$ cat src/rtl/shft_arbiter.sv
// -----------------------------------------------------------------------------
// shft_arbiter
//
// Purpose:
//   Shares one shift unit between two requesters. Port 0 is the EX-stage ALU
//   path and port 1 is the multi-cycle multiply/divide unit. A round-robin
//   pointer picks the winner when both ports are eligible. Each port owns a
//   one-entry result buffer, so a stalled consumer on one port never blocks
//   the other port.
//
// Ports:
//   clk, reset            rising-edge clock, synchronous active-high reset
//   reqN_valid/ready      request handshake for port N (ready == grant)
//   reqN_in               operand for port N
//   reqN_shiftword        [3:0] amount, [4] 1 = right, [5] arithmetic (right only)
//   respN_valid/ready     response handshake for port N (valid == buffer full)
//   respN_data            buffered shift result for port N
//   busy                  either response buffer holds a result
// -----------------------------------------------------------------------------
module shft_arbiter #(
  parameter int width = 16
) (
  input  logic             clk,
  input  logic             reset,
  input  logic             req0_valid,
  input  logic [width-1:0] req0_in,
  input  logic [5:0]       req0_shiftword,
  output logic             req0_ready,
  output logic             resp0_valid,
  output logic [width-1:0] resp0_data,
  input  logic             resp0_ready,
  input  logic             req1_valid,
  input  logic [width-1:0] req1_in,
  input  logic [5:0]       req1_shiftword,
  output logic             req1_ready,
  output logic             resp1_valid,
  output logic [width-1:0] resp1_data,
  input  logic             resp1_ready,
  output logic             busy
);

  typedef enum logic {EMPTY, FULL} slot_e;

  slot_e            slot0_q, slot0_d;
  slot_e            slot1_q, slot1_d;
  logic [width-1:0] data0_q, data0_d;
  logic [width-1:0] data1_q, data1_d;
  logic             prio_q, prio_d;

  logic             can0, can1;
  logic             elig0, elig1;
  logic             grant0, grant1;
  logic [width-1:0] shift_opnd;
  logic [5:0]       shift_word;
  logic [width-1:0] shift_res;

  // The single shared shifter: left when [4]=0, else logical or arithmetic right.
  function automatic logic [width-1:0] do_shift(input logic [width-1:0] x,
                                                 input logic [5:0]       sw);
    logic [width-1:0] r;
    if (!sw[4])
      r = x << sw[3:0];
    else if (sw[5])
      r = $signed(x) >>> sw[3:0];
    else
      r = x >> sw[3:0];
    return r;
  endfunction

  // Arbitration. A full slot can accept a new result only when its consumer
  // drains it in the same cycle. Reset masks eligibility so no request is
  // accepted while reset is held.
  always_comb begin
    can0   = (slot0_q == EMPTY) || resp0_ready;
    can1   = (slot1_q == EMPTY) || resp1_ready;
    elig0  = req0_valid && can0 && !reset;
    elig1  = req1_valid && can1 && !reset;
    grant0 = elig0 && (!elig1 || !prio_q);
    grant1 = elig1 && (!elig0 ||  prio_q);
  end

  // Only the granted payload is steered into the shifter.
  always_comb begin
    shift_opnd = grant1 ? req1_in        : req0_in;
    shift_word = grant1 ? req1_shiftword : req0_shiftword;
    shift_res  = do_shift(shift_opnd, shift_word);
  end

  // Slot next-state: a grant always (re)fills the slot, which covers the
  // back-to-back replace case; otherwise a drained full slot empties.
  always_comb begin
    slot0_d = slot0_q;
    slot1_d = slot1_q;
    data0_d = data0_q;
    data1_d = data1_q;
    prio_d  = prio_q;

    if (grant0) begin
      slot0_d = FULL;
      data0_d = shift_res;
    end else if ((slot0_q == FULL) && resp0_ready) begin
      slot0_d = EMPTY;
    end

    if (grant1) begin
      slot1_d = FULL;
      data1_d = shift_res;
    end else if ((slot1_q == FULL) && resp1_ready) begin
      slot1_d = EMPTY;
    end

    if (grant0)
      prio_d = 1'b1;
    else if (grant1)
      prio_d = 1'b0;
  end

  always_ff @(posedge clk) begin
    if (reset) begin
      slot0_q <= EMPTY;
      slot1_q <= EMPTY;
      data0_q <= '0;
      data1_q <= '0;
      prio_q  <= 1'b0;
    end else begin
      slot0_q <= slot0_d;
      slot1_q <= slot1_d;
      data0_q <= data0_d;
      data1_q <= data1_d;
      prio_q  <= prio_d;
    end
  end

  assign req0_ready  = grant0;
  assign req1_ready  = grant1;
  assign resp0_valid = (slot0_q == FULL);
  assign resp1_valid = (slot1_q == FULL);
  assign resp0_data  = data0_q;
  assign resp1_data  = data1_q;
  assign busy        = (slot0_q == FULL) || (slot1_q == FULL);

endmodule

$ cat config.mk
export PLATFORM = asap7
export DESIGN_NAME = shft_arbiter
export DESIGN_NICKNAME = d
export VERILOG_FILES = /design/src/rtl/shft_arbiter.sv
export SDC_FILE = /design/constraint.sdc
export NUM_CORES = 1
export LEC_CHECK = 0
export ABC_AREA = 1
export BUFFER_PORTS_ARGS = -buffer_cell BUFx2_ASAP7_75t_R
export CAP_MARGIN = 25
export CORE_UTILIZATION = 50
export CORNER = BC
export CTS_BUF_LIST = BUFx4_ASAP7_75t_R
export DETAILED_ROUTE_END_ITERATION = 6
export PLACE_DENSITY = 0.76
export SKIP_CTS_REPAIR_TIMING = 1
export SYNTH_ARGS = -nofsm -noshare
export SYNTH_HDL_FRONTEND = slang
export SYNTH_SLANG_ARGS = --single-unit
$ cat constraint.sdc
# times in ps, capacitances in fF
create_clock -name clk -period 439 [get_ports clk]
set_clock_uncertainty 10 [all_clocks]
set_input_delay 87.8 -clock clk [delete_from_list [all_inputs] [get_ports clk]]
set_output_delay 87.8 -clock clk [all_outputs]
set_load 10 [all_outputs]
==> flow_summary_export.csv, run 1 <==
group,metric,value,unit
clock_tree,cts_tree,"built",
die,core,112.0,um^2
routing,vias_per_cell,6.767,
die,die_h,12.69,um
die,io_pins,87,
power_and_ir_drop,pwr-share-comb,56.6,%
setup_path,crit_arrival,384,ps
sta,final_hold_viol_count,0,
clock_tree,clock-sinks,35,
setup_path,crit_chain,"BUFx2 -> OAI21x1 -> INVx1 -> NAND2x2 -> NOR2x2 -> BUFx3 -> NOR2x1 -> AOI21x1 -> INVx4 -> AND2x4 -> INVx4 -> AOI21x1 -> AOI21x1 -> NAND2x1 -> AOI21x1 -> AOI21x1",
die,die_w,12.69,um
cells_and_area,n_antenna_cell,0,
synth,synth_warnings,1,
synth,synth_area_leaders,"DFFHQNx1 (18%), AOI21x1 (17%), OAI21x1 (13%), NAND2x1 (10%), NOR2x1 (8.9%)",
sta,slew_headroom,71.04,%
placed_design,dp_slack,26.09,ps
synth,avgSynthCellArea,0.1092,um^2
die,std_cell_rows,39,
hold_path,hold_class,"flip-flop to flip-flop",
synth,ys_ff_latch,35,
synth,synth-seq-area-share,17.88,%
placed_design,gp_congestion,0.5949,
sta,clock.fmax,2754,MHz
global_routing,grt_pass1_wl,2.083,mm
power_and_ir_drop,switching_power,0.2442,mW
clock_tree,cts_root_buf,"BUFx4",
clock_tree,clkTransAtPathRegs,18,ps
routing,vias,4608,
placed_design,dp_hpwl,1.056,mm
routing,drc,0,
setup_path,startpoint_type,"input pin",
synth,synth.most_common_cell,"AOI21x1",
setup_path,path_max_fanout,19,
global_routing,grt-ovfl-total,0,
sta,rsz0062_at_grt,"false",
setup_path,cpPeakStageDelay,28,ps
setup_path,end_kind,"flip-flop",
run,drv_cap,0,
outcome,outcome,"finished clean",
synth,netlist_area,57.10,um^2
power_and_ir_drop,pwr-share-clk,15.5,%
power_and_ir_drop,irDropWorstVdd,3802,uV
synth,synth_top_area_share,17.88,%
setup_path,crit_required,460,ps
power_and_ir_drop,seq_power_share,27.8,%
synth,synthArstFlopShare,0,%
power_and_ir_drop,p_leak,36.50,nW
power_and_ir_drop,p_sw_share,48.96,%
routing,routed_wl,1.251,mm
synth,syn_inst,523,
cells_and_area,synthToLayoutAreaGrowth,14.17,%
routing,routedWlPerCell,1.837,um
clock_tree,worstSkewPairLatency,42,ps
routing,first_pass_iters,3,
power_and_ir_drop,power_density,7650,nW/um^2
sta,fin_crit,363.2,ps
synth,ys_types,27,
setup_path,crit_path_top_delay_cell,"INVx4",
die,die-area,160.9,um^2
clock_tree,cts_htree_levels,2,
synth,synthFlopType,"DFFHQNx1",
power_and_ir_drop,power.internal,0.2545,mW
synth,yosys-top-cells-count,"AOI21x1 (84), NAND2x1 (67), OAI21x1 (65)",
sta,tightestPinTransition,92.68,ps
clock_tree,cts_made_buffers,5,
sta,fin_ws,75.83,ps
routing,dr.first_iter.drc_count,94,
synth,yosysTopAreaCell,"DFFHQNx1",
synth,syn_nets,573,
placed_design,io_buffers,86,
global_routing,grt_pass1_vias,4417,
sta,fin_tns_setup,0,ps
sta,whs,35.11,ps
cells_and_area,drive_gt1_share,24.88,%
sta,setup_viol,0,
cells_and_area,nNetsFinal,652,
global_routing,track_usage,9.629,%
setup_path,cp_common_cell,"AOI21x1",
setup_path,critical_path_class,"input pin to flip-flop",
clock_tree,cts_max_path_buffers,2,
sta,slew_violations,0,
global_routing,grt_max_degree,35,
sta,finalCritPeriodShare,82.73,%
routing,ant_nets,0,
die,initial_utilization,50.97,%
## layout by cell type, fill, tap and decap left out, drive strengths merged
master,count
OR3,1
AO21,57
NAND2,69
AND3,10
INV,65
AOI21,84
DFFHQN,35
BUF,106
AOI211,3
AO32,1
NAND3,7
OAI21,65
OR4,1
AND2,13
NOR2,61
OA21,14
NOR3,11
## per-layer routing
layer  up-vias  track usage (%)  wire length, um  part of all wire, %
M7           -                0                0                    0
M6           0                0                0                    0
M5           0            1.343               18                  1.4
M4          26            2.896              131                   10
M3         270            19.21              599                   48
M2        2418            23.19              502                   40
M1        1894                -                -                    -
## stage by stage
step / power (mW) / cell area (um^2) / cells / utilization [%]
after floorplan: 0.3846 / 57.10 / 523 / -
after global placement: 0.4231 / 64.44 / 673 / 57.53
after detailed placement: 0.4252 / 64.44 / 673 / 57.53
after CTS: 0.4990 / 65.19 / 681 / 58.19
after global routing: 0.5140 / 65.19 / 681 / 58.19
final: 0.4987 / 65.19 / 681 / 58.19
## power by group through the flow
stage	logic [mW]	clock network [mW]	registers, mW
3_3_place_gp	0.280	0	0.143
6_report	0.282	0.0774	0.139
2_1_floorplan	0.242	0	0.142
4_1_cts	0.282	0.0777	0.139
3_5_place_dp	0.282	0	0.143
5_1_grt	0.293	0.0812	0.139
## sequential cells by signal, indices dropped and copies added (netlist names)
signal	count
prio_q	1
resp0_data	16
resp0_valid	1
resp1_data	16
resp1_valid	1
## critical path, delay by kind of cell
family | cells | cell delay, ps
AOI/OAI and AO/OA | 6 | 85
and+or+nand+nor | 5 | 97
buffers and inverters | 5 | 97
## worst paths after layout
path	startpoint	end	slack, ps	depth (start not counted)
setup / recovery	resp1_ready	resp1_data[1]$_SDFFE_PP0P_	76	16
hold / removal	resp0_data[2]$_SDFFE_PP0P_	resp0_data[2]$_SDFFE_PP0P_	35	2
setup reg to reg	resp1_valid$_SDFFE_PP0P_	resp0_data[13]$_SDFFE_PP0P_	81	15
hold reg to reg	resp0_data[2]$_SDFFE_PP0P_	resp0_data[2]$_SDFFE_PP0P_	35	2
## kinds of logic after synthesis
kind of cell,after synthesis,share of synthesized area (%)
compound gates,224,42.80
flops,35,17.88
buf+inv,91,9.653
simple gates,173,29.67
## layout make-up
type	count	area [um^2]
clock buffer	5	0.5103
clock inverter	3	0.2333
fill	637	46.83
inverter	62	2.945
multi-input combinational	397	41.38
sequential	35	10.21
tap	78	2.274
timing repair buffer	101	7.640
Note: power is estimated with default switching activity, not from simulation.
==> run 2, diff against run 1 <==
Settings changed: PLACE_DENSITY 0.76 to 0.79.
Clock period 439 ps to 330 ps, I/O delays scaled along.
==> run 2 against run 1 <==
Effect of this change: critical path type is now flip-flop to output pin; total power rose by 37%; clock power rose by 34%; worst setup slack got worse by 67 ps; global-route usage rose by 0.41 points; sequential share of layout area fell by 0.60 points; worst hold slack got worse by 5.3 ps; flip-flop and latch count did not move; non-clock buffer count rose by 22; utilization rose by 2.3 points.
==> flow_summary_export.csv, run 2 (synthesized netlist as in run 1, its figures left out) <==
group,metric,value,unit
global_routing,grt_pass1_vias,4516,
placed_design,dp_hpwl,1.103,mm
setup_path,startpoint_type,"flip-flop",
routing,dr.first_iter.drc_count,87,
die,die-area,160.9,um^2
sta,rsz0062_at_grt,"false",
cells_and_area,drive_gt1_share,27.52,%
run,drv_cap,0,
placed_design,post_dp_cell_area,66.95,um^2
outcome,outcome,"finished clean",
setup_path,critical_path_class,"flip-flop to output pin",
clock_tree,cts_made_buffers,5,
routing,vias_per_cell,6.795,
power_and_ir_drop,irDropWorstVdd,4516,uV
hold_path,hold_class,"input pin to flip-flop",
clock_tree,worstSkewPairLatency,42,ps
clock_tree,cts_tree,"built",
routing,routedWlPerCell,1.863,um
power_and_ir_drop,p_leak,39.02,nW
sta,tightestPinTransition,81.45,ps
placed_design,gp_congestion,0.6242,
sta,setup_viol,0,
setup_path,path_max_fanout,17,
setup_path,crit_required,254,ps
die,initial_utilization,50.97,%
sta,fin_crit,321.2,ps
placed_design,io_buffers,86,
cells_and_area,nNetsFinal,674,
routing,first_pass_iters,4,
clock_tree,clock-sinks,35,
global_routing,grt_pass1_wl,2.168,mm
routing,vias,4777,
sta,finalCritPeriodShare,97.32,%
setup_path,end_kind,"output pin",
sta,slew_violations,0,
die,std_cell_rows,39,
setup_path,crit_arrival,245,ps
cells_and_area,final_cell_mix,"BUFx2 (85), AOI21x1 (84), NAND2x1 (67), OAI21x1 (65), NOR2x1 (58)",
sta,clock.fmax,3114,MHz
die,die_w,12.69,um
global_routing,grt-ovfl-total,0,
routing,ant_nets,0,
cells_and_area,n_antenna_cell,0,
sta,whs,29.84,ps
cells_and_area,layout_commonest_cell,"BUFx2",
global_routing,track_usage,10.04,%
cells_and_area,fin_area,67.78,um^2
sta,fin_tns_setup,0,ps
routing,routed_wl,1.310,mm
sta,final_hold_viol_count,0,
clock_tree,cts_max_path_buffers,2,
clock_tree,cts_htree_levels,2,
cells_and_area,synthToLayoutAreaGrowth,18.72,%
power_and_ir_drop,power_density,10070,nW/um^2
die,io_pins,87,
global_routing,grt_max_degree,33,
sta,slew_headroom,74.55,%
clock_tree,cts_root_buf,"BUFx4",
clock_tree,clkTransAtPathRegs,18,ps
die,die_h,12.69,um
routing,drc,0,
die,core,112.0,um^2
-- run 2: critical path, stage by stage (launching register included) --
cell,delay [ps]
DFFHQNx1,46
OAI21x1,20
INVx1,14
NAND2x2,12
NOR2x2,19
BUFx4f,26
BUFx4f,28
BUFx4f,27
-- run 2: metal layers --
metal / vias up / wire, um / global-route usage [%]
M3: 259 / 657 / 20.45
M4: 29 / 132 / 2.822
M7: - / 0 / 0
M2: 2551 / 497 / 23.71
M1: 1938 / - / -
M5: 0 / 22 / 1.597
M6: 0 / 0 / 0
-- run 2: layout make-up --
class | count | area [um^2]
multi-input cells | 397 | 41.38
inverters | 62 | 2.945
well taps | 78 | 2.274
clock inverters | 2 | 0.1166
fillers | 611 | 44.24
repair buffers | 123 | 10.25
clock buffers | 6 | 0.6124
flip-flops and latches | 35 | 10.21
-- run 2: worst paths after layout --
| path | startpoint | slack [ps] | cells past startpoint | end |
|---|---|---|---|---|
| hold reg to reg | resp0_data[1]$_SDFFE_PP0P_ | 36 | 2 | resp0_data[1]$_SDFFE_PP0P_ |
| setup reg to reg | resp0_valid$_SDFFE_PP0P_ | 24 | 13 | resp1_data[13]$_SDFFE_PP0P_ |
| hold / removal | reset | 30 | 2 | prio_q$_SDFFE_PP0P_ |
| setup / recovery | resp1_valid$_SDFFE_PP0P_ | 9 | 7 | req1_ready |
-- run 2: report_power, final --
group / switching, mW / total (mW) / internal (mW)
logic: 0.260 / 0.394 / 0.133
clock network: 0.0587 / 0.104 / 0.0454
registers: 0.00774 / 0.185 / 0.177
-- run 2: metrics by stage --
step | instances | setup WS, ps | power (mW) | util (%)
final | 703 | 8.839 | 0.6826 | 60.51
after global routing | 703 | 0.9938 | 0.7032 | 60.51
after CTS | 703 | -5.659 | 0.6812 | 60.42
after detailed placement | 695 | -0.9025 | 0.5821 | 59.77
after global placement | 695 | 3.689 | 0.5783 | 59.77
after floorplan | 523 | 5.045 | 0.5117 | -
